--- src/rtl/mem_pkg.sv ---
// Shared encodings and helpers for the memory-stage access controller.
package mem_pkg;

   localparam logic [1:0] ST_NONE = 2'b00;
   localparam logic [1:0] ST_SB   = 2'b01;
   localparam logic [1:0] ST_SH   = 2'b10;
   localparam logic [1:0] ST_SW   = 2'b11;

   localparam logic [2:0] LD_NONE = 3'b000;
   localparam logic [2:0] LD_LB   = 3'b001;
   localparam logic [2:0] LD_LBU  = 3'b010;
   localparam logic [2:0] LD_LH   = 3'b011;
   localparam logic [2:0] LD_LHU  = 3'b100;
   localparam logic [2:0] LD_LW   = 3'b101;

   localparam logic [4:0] EXC_ADEL = 5'd4;
   localparam logic [4:0] EXC_ADES = 5'd5;

   typedef enum logic [1:0] {
      IDLE = 2'd0,
      BUSY = 2'd1,
      RESP = 2'd2
   } state_t;

   // Byte ops keep the full offset, half ops keep bit 1, word ops keep none.
   function automatic logic [1:0] eff_off(
      input logic [1:0] st,
      input logic [2:0] ld,
      input logic [1:0] a
   );
      logic [1:0] off;
      off = 2'b00;
      if (st == ST_SB || ld == LD_LB || ld == LD_LBU)
         off = a;
      else if (st == ST_SH || ld == LD_LH || ld == LD_LHU)
         off = {a[1], 1'b0};
      return off;
   endfunction

   function automatic logic [3:0] store_be(
      input logic [1:0] st,
      input logic [1:0] off
   );
      logic [3:0] be;
      case (st)
         ST_SB:   be = 4'b0001 << off;
         ST_SH:   be = off[1] ? 4'b1100 : 4'b0011;
         default: be = 4'b1111;
      endcase
      return be;
   endfunction

   function automatic logic [31:0] store_data(
      input logic [1:0]  st,
      input logic [31:0] wd
   );
      logic [31:0] d;
      case (st)
         ST_SB:   d = {4{wd[7:0]}};
         ST_SH:   d = {2{wd[15:0]}};
         default: d = wd;
      endcase
      return d;
   endfunction

   function automatic logic misaligned(
      input logic [1:0] st,
      input logic [2:0] ld,
      input logic [1:0] a
   );
      logic m;
      m = 1'b0;
      if (st == ST_SH || ld == LD_LH || ld == LD_LHU)
         m = a[0];
      else if (st == ST_SW || ld == LD_LW)
         m = (a != 2'b00);
      return m;
   endfunction

endpackage

--- src/rtl/load_ext.sv ---
// Selects the addressed byte/half of a read word and sign/zero-extends it.
module load_ext
   import mem_pkg::*;
(
   input  logic [2:0]  i_load,
   input  logic [1:0]  i_off,
   input  logic [31:0] i_rdata,
   output logic [31:0] o_data
);

   logic [7:0]  w_byte;
   logic [15:0] w_half;

   always_comb begin
      w_byte = i_rdata[7:0];
      unique case (i_off)
         2'd0: w_byte = i_rdata[7:0];
         2'd1: w_byte = i_rdata[15:8];
         2'd2: w_byte = i_rdata[23:16];
         2'd3: w_byte = i_rdata[31:24];
         default: w_byte = i_rdata[7:0];
      endcase
      w_half = i_off[1] ? i_rdata[31:16] : i_rdata[15:0];
   end

   always_comb begin
      o_data = 32'd0;
      case (i_load)
         LD_LB:   o_data = {{24{w_byte[7]}}, w_byte};
         LD_LBU:  o_data = {24'd0, w_byte};
         LD_LH:   o_data = {{16{w_half[15]}}, w_half};
         LD_LHU:  o_data = {16'd0, w_half};
         LD_LW:   o_data = i_rdata;
         default: o_data = 32'd0;
      endcase
   end

endmodule

--- src/rtl/mem_access_ctrl.sv ---
// Memory-stage load/store controller between EX/MEM and the data memory port.
// Options: ALIGN_EXC_EN (misalignment exceptions), MEM_TIMEOUT_EN (ack timeout).
module mem_access_ctrl
   import mem_pkg::*;
#(
   parameter int ADDR_W = 32
`ifdef MEM_TIMEOUT_EN
   , parameter int TIMEOUT_CYC = 255
`endif
) (
   input  logic              clk,
   input  logic              reset,
   input  logic              in_valid,
   output logic              in_ready,
   input  logic [1:0]        in_store,
   input  logic [2:0]        in_load,
   input  logic [ADDR_W-1:0] in_addr,
   input  logic [31:0]       in_wdata,
   input  logic [31:0]       in_pc,
   input  logic              flush,
   output logic              mem_req,
   output logic              mem_we,
   output logic [3:0]        mem_be,
   output logic [ADDR_W-1:0] mem_addr,
   output logic [31:0]       mem_wdata,
   input  logic              mem_ack,
   input  logic [31:0]       mem_rdata,
   output logic              out_valid,
   output logic [31:0]       out_rdata,
   output logic [31:0]       out_pc,
`ifdef MEM_TIMEOUT_EN
   output logic              mem_timeout,
`endif
`ifdef ALIGN_EXC_EN
   output logic              out_exc,
   output logic [4:0]        out_exc_code,
`endif
   output logic              stall
);

   state_t              r_state;
   logic [2:0]          r_ld;
   logic [1:0]          r_off;
   logic [31:0]         r_pc;
   logic                r_in_ready;
   logic                r_stall;
   logic                r_mem_req;
   logic                r_mem_we;
   logic [3:0]          r_mem_be;
   logic [ADDR_W-1:0]   r_mem_addr;
   logic [31:0]         r_mem_wdata;
   logic                r_out_valid;
   logic [31:0]         r_out_rdata;
   logic                r_flushed;

   logic                w_st_op;
   logic [2:0]          w_ld;
   logic                w_mem_op;
   logic [1:0]          w_off;
   logic [31:0]         w_ext;
   logic                w_to;

   // A store wins over a simultaneous load, so the load field is dropped.
   assign w_st_op  = (in_store != ST_NONE);
   assign w_ld     = w_st_op ? LD_NONE : in_load;
   assign w_mem_op = w_st_op | (w_ld != LD_NONE);
   assign w_off    = eff_off(in_store, w_ld, in_addr[1:0]);

`ifdef MEM_TIMEOUT_EN
   localparam int TW = $clog2(TIMEOUT_CYC + 1);
   localparam logic [TW-1:0] TLAST = TW'(TIMEOUT_CYC - 1);

   logic [TW-1:0] r_tcnt;
   logic          r_timeout;

   assign w_to        = (r_tcnt == TLAST) & ~mem_ack;
   assign mem_timeout = r_timeout;
`else
   assign w_to = 1'b0;
`endif

`ifdef ALIGN_EXC_EN
   logic       w_mis;
   logic       r_exc;
   logic [4:0] r_exc_code;

   assign w_mis        = misaligned(in_store, w_ld, in_addr[1:0]);
   assign out_exc      = r_exc;
   assign out_exc_code = r_exc_code;
`endif

   load_ext u_load_ext (
      .i_load  (r_ld),
      .i_off   (r_off),
      .i_rdata (mem_rdata),
      .o_data  (w_ext)
   );

   always_ff @(posedge clk) begin
      if (reset) begin
         r_state     <= IDLE;
         r_ld        <= LD_NONE;
         r_off       <= 2'b00;
         r_pc        <= 32'd0;
         r_in_ready  <= 1'b1;
         r_stall     <= 1'b0;
         r_mem_req   <= 1'b0;
         r_mem_we    <= 1'b0;
         r_mem_be    <= 4'd0;
         r_mem_addr  <= '0;
         r_mem_wdata <= 32'd0;
         r_out_valid <= 1'b0;
         r_out_rdata <= 32'd0;
         r_flushed   <= 1'b0;
`ifdef MEM_TIMEOUT_EN
         r_tcnt      <= '0;
         r_timeout   <= 1'b0;
`endif
`ifdef ALIGN_EXC_EN
         r_exc       <= 1'b0;
         r_exc_code  <= 5'd0;
`endif
      end else begin
         unique case (r_state)
            IDLE: begin
               if (in_valid && !flush) begin
                  r_ld       <= w_ld;
                  r_off      <= w_off;
                  r_pc       <= in_pc;
                  r_flushed  <= 1'b0;
                  r_in_ready <= 1'b0;
`ifdef MEM_TIMEOUT_EN
                  r_tcnt     <= '0;
`endif
`ifdef ALIGN_EXC_EN
                  if (w_mem_op && w_mis) begin
                     r_state     <= RESP;
                     r_out_valid <= 1'b1;
                     r_out_rdata <= 32'd0;
                     r_exc       <= 1'b1;
                     r_exc_code  <= w_st_op ? EXC_ADES : EXC_ADEL;
                  end else
`endif
                  if (w_mem_op) begin
                     r_state     <= BUSY;
                     r_stall     <= 1'b1;
                     r_mem_req   <= 1'b1;
                     r_mem_we    <= w_st_op;
                     r_mem_be    <= store_be(in_store, w_off);
                     r_mem_addr  <= {in_addr[ADDR_W-1:2], 2'b00};
                     r_mem_wdata <= store_data(in_store, in_wdata);
                  end else begin
                     r_state     <= RESP;
                     r_out_valid <= 1'b1;
                     r_out_rdata <= 32'd0;
                  end
               end
            end
            BUSY: begin
               if (flush)
                  r_flushed <= 1'b1;
`ifdef MEM_TIMEOUT_EN
               r_tcnt <= r_tcnt + 1'b1;
`endif
               // A flushed access still runs to the ack, it just reports nothing.
               if (mem_ack || w_to) begin
                  r_mem_req <= 1'b0;
                  r_stall   <= 1'b0;
                  if (r_flushed || flush) begin
                     r_state    <= IDLE;
                     r_in_ready <= 1'b1;
                     r_flushed  <= 1'b0;
                  end else begin
                     r_state     <= RESP;
                     r_out_valid <= 1'b1;
                     r_out_rdata <= w_to ? 32'd0 : w_ext;
`ifdef MEM_TIMEOUT_EN
                     r_timeout   <= w_to;
`endif
                  end
               end
            end
            RESP: begin
               r_state     <= IDLE;
               r_out_valid <= 1'b0;
               r_in_ready  <= 1'b1;
`ifdef MEM_TIMEOUT_EN
               r_timeout   <= 1'b0;
`endif
`ifdef ALIGN_EXC_EN
               r_exc       <= 1'b0;
               r_exc_code  <= 5'd0;
`endif
            end
            default: begin
               r_state    <= IDLE;
               r_in_ready <= 1'b1;
            end
         endcase
      end
   end

   assign in_ready  = r_in_ready;
   assign stall     = r_stall;
   assign mem_req   = r_mem_req;
   assign mem_we    = r_mem_we;
   assign mem_be    = r_mem_be;
   assign mem_addr  = r_mem_addr;
   assign mem_wdata = r_mem_wdata;
   assign out_valid = r_out_valid & ~flush;
   assign out_rdata = r_out_rdata;
   assign out_pc    = r_pc;

endmodule

--- config.mk ---
export PLATFORM = ihp-sg13g2
export DESIGN_NAME = mem_access_ctrl
export DESIGN_NICKNAME = d
export VERILOG_FILES = /design/src/rtl/mem_pkg.sv /design/src/rtl/load_ext.sv /design/src/rtl/mem_access_ctrl.sv
export SDC_FILE = /design/constraint.sdc
export NUM_CORES = 1
export LEC_CHECK = 0
export ABC_CLOCK_PERIOD_IN_PS = 1100
export BUFFER_PORTS_ARGS = -buffer_cell sg13g2_buf_2
export CAP_MARGIN = 20
export CORE_UTILIZATION = 47
export CTS_CLUSTER_DIAMETER = 30
export DETAILED_ROUTE_END_ITERATION = 10
export GPL_ROUTABILITY_DRIVEN = 0
export PLACE_DENSITY = 0.78
export SYNTH_ARGS = -nofsm -noshare
export SYNTH_HDL_FRONTEND = slang
export SYNTH_SLANG_ARGS = --single-unit
--- constraint.sdc ---
create_clock -name clk -period 1.1 [get_ports clk]
set_input_delay 0.11 -clock clk [delete_from_list [all_inputs] [get_ports clk]]
set_output_delay 0.11 -clock clk [all_outputs]
set_load 0.05 [all_outputs]
==> results of run 1 <==
[cell usage in the layout, fill, tap and decap left out, types with 3 or more instances in the layout]
cell type,Yosys,layout
dfrbpq_2,0,6
buf_16,2,22
nand2b_1,24,23
a21oi_1,123,117
nor2_1,71,62
buf_2,17,300
a22oi_1,18,18
nor3_2,17,17
nand3b_1,3,3
nand2_1,187,170
dlygate4sd3_1,0,94
nor3_1,5,5
buf_8,9,51
nand2_2,10,27
dfrbpq_1,142,136
nor2b_1,8,5
buf_4,13,8
nor2b_2,1,4
inv_1,15,29
nand3_1,23,23
o21ai_1,50,50
and2_1,11,11
nor2_2,4,13
tiehi,1,142
a21oi_2,10,16
mux2_1,34,34
a221oi_1,5,5
buf_1,28,86
[worst max path at each step]
stage	from	end	slack, ns
floorplan	r_state[0]	mem_be[0]	0.04
global placement	flush	mem_addr[27]	-0.14
detailed placement	flush	mem_addr[9]	-0.20
CTS	r_state[1]	out_rdata[1]	0.005
global route	r_state[1]	out_rdata[3]	-0.07
finish	r_state[0]	out_rdata[1]	0.003
[layout make-up]
type,instances,area [sq um]
clock buffer,49,1500
clock inverter,14,76.2
fill,1167,7040
inverter,16,88.9
multi-input combinational,612,5850
sequential,142,6970
tie,144,1050
timing repair buffer,512,5690
[timing repair]
| item | in CTS | in global routing |
|---|---|---|
| resized for setup | 11 | 57 |
| pin swaps | 1 | 9 |
| hold endpoints to repair | 95 | 0 |
| setup buffers | 2 | 12 |
| hold buffers | 94 | 0 |
| endpoints found under the setup margin | 93 | 105 |
[sequential cells by signal (all words and copies together) (netlist names)]
| signal | cells |
|---|---|
| r_state | 2 |
| out_rdata | 32 |
| mem_we | 1 |
| mem_be | 4 |
| in_ready | 1 |
| r_ld | 3 |
| mem_wdata | 32 |
| r_off | 2 |
| mem_addr | 30 |
| r_out_valid | 1 |
| mem_req | 1 |
| r_flushed | 1 |
| out_pc | 32 |
[cell families after synthesis]
logic type	count (synthesis)	synth area share, %
AND/OR/NAND/NOR	370	22.6
buffers and inverters	85	6.89
AO/OA/AOI/OAI	206	14.6
XOR/XNOR	2	0.213
other	2	0.107
flip-flops	142	51.1
multiplexers	34	4.53
[critical path, delay by kind of cell, from the launching register on]
family / cells / cell delay [ns]
compound gates: 1 / 0.10
buf+inv: 3 / 0.31
flops: 1 / 0.19
simple gates: 4 / 0.36
[power by group through the flow]
stage,logic [mW],clock network [mW],registers [mW]
floorplan,0.607,0,7.67
global placement,1.46,0,7.37
detailed placement,1.48,0,7.38
CTS,1.70,6.29,7.32
global route,1.91,6.54,7.34
finish,1.79,6.26,7.33
[per-stage QoR]
step / power, mW / TNS [ns] / std cells / setup slack, ns / hold slack (ns)
final: 15.4 / 0 / 1489 / 0.00341 / 0.0236
after CTS: 15.3 / 0 / 1477 / 0.00520 / 0.00413
after floorplan: 8.28 / 0 / 983 / 0.0398 / 0.197
after global routing: 15.8 / -2.00 / 1489 / -0.0733 / 0.00598
after detailed placement: 8.86 / -12.66 / 1318 / -0.202 / 0.275
after global placement: 8.83 / -8.73 / 1318 / -0.136 / 0.271
[Yosys cell counts, types with 2 or more instances]
library cell / number / area share [%]
nor2b_1: 8 / 0.53
or2_1: 2 / 0.13
a221oi_1: 5 / 0.53
nand2_1: 187 / 10
nand3b_1: 3 / 0.28
nand2b_1: 24 / 1.6
a22oi_1: 18 / 1.4
a21oi_2: 10 / 1.1
dfrbpq_1: 142 / 51
mux2_1: 34 / 4.5
buf_8: 9 / 1.6
o21ai_1: 50 / 3.3
nor3_2: 17 / 2.0
nor2_2: 4 / 0.32
and2_1: 11 / 0.73
nor3_1: 5 / 0.33
buf_2: 17 / 1.1
a21oi_1: 123 / 8.2
nand3_1: 23 / 1.5
inv_1: 15 / 0.60
or3_1: 2 / 0.19
nand2_2: 10 / 0.80
nor2_1: 71 / 3.8
buf_4: 13 / 1.4
buf_1: 28 / 1.5
buf_16: 2 / 0.67
[layer usage]
layer	vias up	global-route usage [%]	share of wire, %
Metal3	262	17.0	40
Metal2	3632	31.1	55
Metal5	-	0	0.013
Metal1	4075	-	-
Metal4	4	0.917	4.8
==> impl_results.md, run 1 <==
- Hold path depth: 4
- Startpoint class of the critical path: flip-flop
- Clock slew at reported path FFs: ~0.03 ns
- Yosys warning count: 1
- Clock power frac: about two fifths
- Violated checks: fanout limit
- Metal3 wire length: ~15000 microns
- Final Util: between 70% and 80%
- Kind of critical path: flip-flop to flip-flop
- Placement Cell Area: about 0.018 sq mm
- Vias per cell: approximately 5.4
- Die height: between 200 and 250 microns
- Length of routed wiring on Metal2: 21400 microns
- First drt pass iteration count: 4
- Area Growth Syn to Fin: 55.9%
- Vias in the first global route: about 8200
- Drt total wl: 38700 microns
- CTS tree: done
- Crit-path cells: nor2_2, nor2b_2, a221oi_1, buf_2, buf_8, buf_16, nand2_2, nand3_1
- Setup crit end kind: flip-flop
- Clk root buf: buf_8
- Gate Count Post-Synth: approximately 840
- 1st-iter DRT viols: 397
- R2r endpoint: out_rdata[1]
- Final ANT Viol Nets: 0
- Slowest Stage Delay on Critical Path: between 0.15 and 0.2 ns
- TAP cells: 0
- Max-fanout violation count: 1
- Synth cell types: 34
- Initial Util: 48.2%
- Synth Flop Type: dfrbpq_1
- Layout cell share with drive strength beyond 1: a little under a third
- Worst path arrival time: between 1 and 1.5 ns
- Switch Pwr: approximately 3.0 mW
- Deepest clock path buffer count: 3
- R2R cell count: 8
- Final hold viol count: 0
- Num CTS Buffers: 49
- Largest net degree at the start of global routing: 17
- Period Utilization, post-route: 99.7%
- Number of core rows: 44
- Crit path max fanout: 8
- First-pass GRT wire length: 57300 microns
- Reg-to-Reg Start: r_state[0]
- Avg Inst Size Synth: 16.2 sq um
- Slew HR: approximately 90%
- Slew Limit Fails: 0
- Sequential power share: a little under half
- Gr usage total: 11.9%
- HP Class: primary input to flip-flop
- I/O Pins: 275
- P_leak: about 640 nW
- H-tree depth: 5
- Net Sw Frac: slightly below 20%
- DP HPWL: roughly 28000 microns
- Final setup fails: 0
- Total gr overflow: 0
- Min Tclk post-route: 1.10 ns
- Drt wl/cell: roughly 26 microns
- Combinational power share: between 10% and 20%
- Antenna violations before repair: 0
- Post-route DRC: 0
- R2r setup slk: around 0.0034 ns
- Vias: approximately 8000
- CORE AREA: between 0.02 and 0.03 sq mm
- Port Buffers: 272
- Setup Skew: slightly below 0.008 ns
- Worst skew pair latency: 0.37 ns
- Nets: around 1600
- Outcome: finished with violations
- Hold Startpoint: in_load[2]
- Antenna Cells: 0
- Power Density: 725 mW/mm^2
- Cell internal pwr: approximately 12 mW
- Worst Tran Pin Value: between 0.2 and 0.25 ns
- RSZ-0062 raised after global routing: true
- Max Cap Violations: 0
- Design Area, Final: approximately 0.021 sq mm
- Peak VDD IR: a little under 20000 uV
- CTS sink cnt: ~140
- Flops & latches, synth: ~140
- Req. time, crit path: roughly 1.3 ns
- Cell at the slowest stage of the critical path: dfrbpq_2
- WL Metal4: approximately 1800 microns
- F_max: about 910 MHz
- Post-synthesis cell area: between 0.01 and 0.015 sq mm
- Seq/Total Area, Yosys: approximately half
- Width of the die: 205 microns
- DIE AREA: between 0.04 and 0.05 sq mm
- Worst Hold Path EP: r_ld[2]
Note: power is estimated with default switching activity, not from simulation.
==> run 2, diff against run 1 <==
--- a/config.mk
+++ b/config.mk
@@ -8,11 +8,13 @@
 export ABC_CLOCK_PERIOD_IN_PS = 1100
 export BUFFER_PORTS_ARGS = -buffer_cell sg13g2_buf_2
 export CAP_MARGIN = 20
-export CORE_UTILIZATION = 47
+export CELL_PAD_IN_SITES_DETAIL_PLACEMENT = 1
+export CELL_PAD_IN_SITES_GLOBAL_PLACEMENT = 1
+export CORE_UTILIZATION = 36
 export CTS_CLUSTER_DIAMETER = 30
 export DETAILED_ROUTE_END_ITERATION = 10
 export GPL_ROUTABILITY_DRIVEN = 0
-export PLACE_DENSITY = 0.78
+export PLACE_DENSITY_LB_ADDON = 0.1
 export SYNTH_ARGS = -nofsm -noshare
 export SYNTH_HDL_FRONTEND = slang
 export SYNTH_SLANG_ARGS = --single-unit
==> run 2 against run 1 <==
The run ends with fanout limit, setup timing unresolved. Maximum frequency shrank 4.2%. Final cell count is 0.47% higher. Largest cell class unchanged. First-iteration DRC count grew 2.0%. Critical endpoint is now out_rdata[27].
==> impl_results.md, run 2 (synthesized netlist as in run 1, its figures left out) <==
- Final setup fails: 44
- P_leak: 1000 nW
- Die height: ~230 microns
- CTS tree: done
- Vias in the first global route: approximately 8500
- HP Class: primary input to flip-flop
- Vias: about 7600
- Filler Cell Count: roughly 2500
- Outcome: finished with violations
- CP dominant cell by count: buf_8
- Design Area, Final: approximately 0.022 sq mm
- Final WS setup: -0.0448 ns
- I/O Pins: between 200 and 300
- Nets: 1622
- F_max: around 870 MHz
- First-pass GRT wire length: ~60000 microns
- Largest net degree at the start of global routing: 17
- Combinational power share: between 10 and 15%
- Clk root buf: buf_8
- Width of the die: about 230 microns
- Metal2 usage: between 20% and 30%
- Max-fanout violation count: 1
- Drt wl/cell: ~27 microns
- DIE AREA: around 0.053 sq mm
- Crit-path cells: nor2_2, nor2b_2, buf_2, a221oi_1, buf_8, buf_8, nand2_1, o21ai_1
- Power Density: between 700 and 800 mW/mm^2
- 1st-iter DRT viols: between 400 and 500
- Cell at the slowest stage of the critical path: a221oi_1
- Tot Pwr: roughly 16 mW
- H-tree depth: 5
- Deepest clock path buffer count: 3
- Worst Tran Pin Value: approximately 0.25 ns
- Post-route DRC: 0
- Violated checks: fanout limit, setup timing
- Max Cap Violations: 0
- Slew Limit Fails: 0
- Slowest Stage Delay on Critical Path: 0.22 ns
- CORE AREA: between 0.03 and 0.04 sq mm
- Pre-CTS setup slack: -0.118 ns
- Period Utilization, post-route: 104%
- Worst Hold Slack: 0.0268 ns
- Startpoint class of the critical path: flip-flop
- Area Growth Syn to Fin: 60.3%
- Port Buffers: 272
- Layout cell share with drive strength beyond 1: a little over a third
- Clock power frac: approximately two fifths
- Worst path arrival time: around 1.4 ns
- Placed instance count: between 1000 and 1500
- Sequential power share: approximately 47%
- Antenna violations before repair: 0
- Top cell family by delay on the critical path: buffers and inverters
- Setup Skew: 0.00566 ns
- Net Sw Frac: between 10% and 20%
- Finished Layout Cells: around 1500
- Initial Util: between 30% and 40%
- CP bufs+invs: 3
- Req. time, crit path: between 1 and 1.5 ns
- RSZ-0062 raised after global routing: true
- Commonest non-fill, non-tap cell in the layout: buf_2
- Commonest non-fill, non-tap cells in the layout: 303 x buf_2, 142 x tiehi, 137 x dfrbpq_1
- Gr busiest metal: Metal2
- Total gr overflow: 0
- Final ANT Viol Nets: 0
- Vias per cell: about 5
- Slew HR: between 90% and 100%
- First drt pass iteration count: 4
- CTS sink cnt: between 100 and 150
- TAP cells: 0
- Number of core rows: ~50
- Placement Cell Area: between 0.015 and 0.02 sq mm
- Final hold viol count: 0
- Setup TNS: -0.794 ns
- Gr usage total: 10.1%
- Peak VDD IR: 16000 uV
- Switch Pwr: about 3.1 mW
- Final Util: about three fifths
- Setup crit end kind: flip-flop
- DP HPWL: roughly 30000 microns
- Crit path max fanout: 7
- GRT Metal4 Usage: less than 1%
- Min Tclk post-route: around 1.1 ns
- Worst skew pair latency: 0.37 ns
- Metal3 GRT Util: 15.8%
- Antenna Cells: 0
- Num CTS Buffers: 49
- Clock slew at reported path FFs: about 0.030 ns
- Cell internal pwr: around 12 mW
- Kind of critical path: flip-flop to flip-flop
- Drt total wl: 41100 microns
[run 2: repair_timing]
action,in CTS,in global routing
setup buffers,0,7
hold buffers,96,0
endpoints found under the hold margin,97,0
gates resized for setup,47,110
pin swaps,3,41
endpoints found under the setup margin,53,119
[run 2: cell type report]
cell class,instances,area (sq um),area share [%]
clock buffer,49,1500,6.89
clock inverter,14,76.2,0.349
inverter,16,88.9,0.407
multi-input combinational,612,6070,27.8
sequential,142,6970,31.9
tie,144,1050,4.79
timing repair buffer,519,6070,27.8
[run 2: worst paths after layout]
check | startpoint | to | slack, ns | depth (start not counted)
max | r_state[1] | out_rdata[27] | -0.04 | 8
min | mem_rdata[23] | out_rdata[23] | 0.03 | 3
max reg2reg | r_state[1] | out_rdata[27] | -0.04 | 8
min reg2reg | out_rdata[19] | out_rdata[19] | 0.28 | 2
[run 2: power by group through the flow]
| stage | registers, mW | clock network, mW | logic [mW] |
|---|---|---|---|
| detailed placement | 7.38 | 0 | 1.49 |
| global route | 7.34 | 6.69 | 2.04 |
| global placement | 7.38 | 0 | 1.47 |
| finish | 7.33 | 6.34 | 1.90 |
| floorplan | 7.67 | 0 | 0.607 |
| CTS | 7.32 | 6.43 | 1.75 |
[run 2: per-layer routing]
layer / wire length, microns / vias to the layer above
Metal4: 496 / 0
Metal5: 0 / -
Metal2: 22900 / 3460
Metal3: 17700 / 74
Metal1: - / 4087
[run 2: worst reg2reg max path, stage by stage, from the launching register on]
cell	delay, ns
dfrbpq_2	0.20
nor2_2	0.05
nor2b_2	0.09
buf_2	0.09
a221oi_1	0.22
buf_8	0.17
buf_8	0.10
nand2_1	0.06
o21ai_1	0.05
==> run 3, diff against run 2 <==
--- a/config.mk
+++ b/config.mk
@@ -5,12 +5,13 @@
 export SDC_FILE = /design/constraint.sdc
 export NUM_CORES = 1
 export LEC_CHECK = 0
-export ABC_CLOCK_PERIOD_IN_PS = 1100
+export ABC_AREA = 1
+export ABC_CLOCK_PERIOD_IN_PS = 980
 export BUFFER_PORTS_ARGS = -buffer_cell sg13g2_buf_2
 export CAP_MARGIN = 20
 export CELL_PAD_IN_SITES_DETAIL_PLACEMENT = 1
 export CELL_PAD_IN_SITES_GLOBAL_PLACEMENT = 1
-export CORE_UTILIZATION = 36
+export CORE_UTILIZATION = 35
 export CTS_CLUSTER_DIAMETER = 30
 export DETAILED_ROUTE_END_ITERATION = 10
 export GPL_ROUTABILITY_DRIVEN = 0
==> constraint.sdc (replaced) <==
create_clock -name clk -period 0.98 [get_ports clk]
set_input_delay 0.098 -clock clk [delete_from_list [all_inputs] [get_ports clk]]
set_output_delay 0.098 -clock clk [all_outputs]
set_load 0.05 [all_outputs]
==> run 3 against run 2 <==
The flow still finishes with violations (fanout limit, setup timing). Cell area increased by 5.5%. Sequential cell count unchanged. Global-route usage increased by 0.96 points. Combinational power increased by 49%. Die area decreased by 1.6%. Clock-buffer cell count unchanged. Final cell count increased by 5.3%. Clock skew about the same. Sequential power increased by 14%.
==> impl_results.md, run 3 <==
- Outcome: finished with violations
- Violated checks: fanout limit, setup timing
- CORE AREA: between 0.03 and 0.04 sq mm
- Seq/Total Area, Yosys: between 50% and 60%
- H-tree depth: 5
- Worst Hold Slack: approximately 0.026 ns
- CTS tree: done
- I/O Pins: 275
- Commonest non-fill, non-tap cell in the layout: buf_2
- Max Cap Violations: 0
- Slew HR: around nine tenths
- Clock slew at reported path FFs: roughly 0.030 ns
- Largest net degree at the start of global routing: 17
- Avg Inst Size Synth: about 15 sq um
- Crit. Startpoint: r_state[1]
- Worst setup path end: mem_addr[5]
- Worst path arrival time: 1.37 ns
- Post-synthesis cell area: between 0.01 and 0.015 sq mm
- Vias in the first global route: between 8000 and 9000
- Worst skew pair latency: about 0.37 ns
- Reg-to-Reg Start: r_state[1]
- Nets: between 1500 and 2000
- Length of routed wiring on Metal2: approximately 26000 microns
- First drt pass iteration count: 4
- Gr usage total: 11.1%
- Yosys warning count: 1
- Num CTS Buffers: 49
- Req. time, crit path: between 1 and 1.5 ns
- Drt wl/cell: approximately 28 microns
- HP Class: primary input to flip-flop
- Setup crit end kind: flip-flop
- Finished Layout Cells: between 1500 and 2000
- Slew Limit Fails: 0
- R2R cell count: 9
- R2r setup slk: -0.15 ns
- Die height: ~230 microns
- Kind of critical path: flip-flop to flip-flop
- Deepest clock path buffer count: 3
- Filler Cell Count: 2349
- Worst Tran Pin Value: between 0.2 and 0.25 ns
- RSZ-0062 raised after global routing: true
- Synth area leader: dfrbpq_1
- First-pass GRT wire length: ~65000 microns
- Synth cell types: 25
- P_leak: 889 nW
- Tot Pwr: around 18 mW
- DP HPWL: just over 30000 microns
- Commonest non-fill, non-tap cells in the layout: 298 x buf_2, 142 x tiehi, 138 x dfrbpq_1
- CTS sink cnt: roughly 140
- Final setup fails: 129
- Number of core rows: 50
- Top cell type's share of synthesized area: between 50% and 60%
- Layout cell share with drive strength beyond 1: between 30% and 40%
- Power Density: 797 mW/mm^2
- Gate Count Post-Synth: 850
- Drt total wl: around 44000 microns
- Most common cell in the synthesized netlist: a21oi_1
- Initial Util: between 30% and 40%
- Antenna violations before repair: 0
- TAP cells: 0
- Post-route DRC: 0
- Vias: a little over 8000
- DIE AREA: 0.0518 sq mm
- R2r endpoint: mem_addr[5]
- Vias per cell: between 5 and 6
- Clk root buf: buf_8
- Startpoint class of the critical path: flip-flop
- Total gr overflow: 0
- Synth Flop Type: dfrbpq_1
- Final Util: a little under two thirds
- Min Tclk post-route: 1.13 ns
- Synth top cells by count: 168 x a21oi_1, 145 x nand2_1, 142 x dfrbpq_1
- Setup Skew: a little under 0.006 ns
- WL Metal4: ~750 microns
- Final WS setup: -0.146 ns
- Crit path max fanout: 7
- Metal3 wire length: 18000 microns
- Final hold viol count: 0
- Antenna Cells: 0
- 1st-iter DRT viols: 385
- Width of the die: approximately 230 microns
- Period Utilization, post-route: 115%
- Setup TNS: -10.15 ns
- Leading post-synthesis cells by cell area: dfrbpq_1 54%, a21oi_1 12%, nand2_1 8.1%, o21ai_1 8.1%, inv_1 4.1%
- Flops & latches, synth: around 140
- Area Growth Syn to Fin: 77.2%
- Final ANT Viol Nets: 0
- Placed instance count: approximately 1400
- F_max: slightly below 900 MHz
- Max-fanout violation count: 1
- Peak VDD IR: approximately 17000 uV
- Port Buffers: around 270
==> run 3: changes by cell type after synthesis, sizes merged, moves of 10 or more <==
| cell | before | now |
|---|---|---|
| inv | 16 | 101 |
| o21ai | 50 | 116 |
| nand2 | 197 | 146 |
| nor2 | 75 | 27 |
| a21oi | 133 | 168 |
| mux2 | 34 | 3 |
| nor3 | 22 | 3 |
| nand2b | 24 | 10 |
| nor2b | 9 | 21 |
| and2 | 11 | 0 |
| a22oi | 18 | 8 |
==> run 3: per-stage QoR <==
step / area (sq um) / setup WS, ns
after floorplan: 14000 / -0.000996
after global placement: 17600 / -0.148
after detailed placement: 17600 / -0.482
after CTS: 22500 / -0.110
after global routing: 23000 / -0.224
final: 23000 / -0.146
==> run 3: where the power goes <==
group | total [mW] | internal (mW) | switching (mW)
sequential | 8.38 | 8.25 | 0.127
clock | 7.13 | 4.88 | 2.25
combinational | 2.83 | 1.29 | 1.55
total | 18.3 | 14.4 | 3.92
==> run 3: worst max-delay path, cell delays in order, from the launching register on <==
cell,delay [ns]
dfrbpq_2,0.19
nor2_2,0.11
nand2_2,0.09
inv_4,0.04
nand2_2,0.08
buf_8,0.12
buf_16,0.09
buf_16,0.07
o21ai_1,0.14
a21oi_1,0.07
==> run 3: timing repair <==
item	CTS	global route
resized for setup	197	72
setup endpoints to repair	131	141
setup buffers	39	17
hold buffers	95	0
pin swaps	57	47
gates cloned	0	0
endpoints found under the hold margin	94	0
==> run 3: per-layer routing <==
layer / track usage, % / up-vias / part of all wire (%)
Metal1: - / 4221 / -
Metal2: 28.9 / 3855 / 58
Metal3: 16.6 / 103 / 41
Metal4: 0.135 / 0 / 1.7
Metal5: 0 / - / 0
==> run 3: area by class of cell <==
| type | instances | area [sq um] | area share [%] |
|---|---|---|---|
| Inverter | 101 | 573 | 2.49 |
| Tie cell | 144 | 1050 | 4.54 |
| Clock buffer | 49 | 1500 | 6.53 |
| Timing Repair Buffer | 587 | 7700 | 33.4 |
| Sequential cell | 142 | 6960 | 30.2 |
| Clock inverter | 14 | 76.2 | 0.331 |
| Multi-Input combinational cell | 539 | 5160 | 22.4 |
==> run 3: kinds of logic after synthesis <==
| logic type | Yosys count | share of synthesized area (%) |
|---|---|---|
| muxes | 3 | 0.419 |
| other | 2 | 0.112 |
| AOI/OAI and AO/OA | 298 | 21.2 |
| buffers and inverters | 167 | 10.3 |
| xor gates and xnor gates | 1 | 0.112 |
| and+or+nand+nor | 237 | 14.3 |
| DFF | 142 | 53.5 |
==> run 3: worst min path at each step <==
stage | to | cells past startpoint | from
floorplan | r_ld[1] | 2 | in_load[1]
global route | mem_be[0] | 4 | in_addr[0]
global placement | out_pc[27] | 2 | out_pc[27]
detailed placement | r_state[1] | 2 | reset
CTS | r_off[0] | 4 | in_addr[0]
finish | r_off[0] | 4 | in_addr[0]
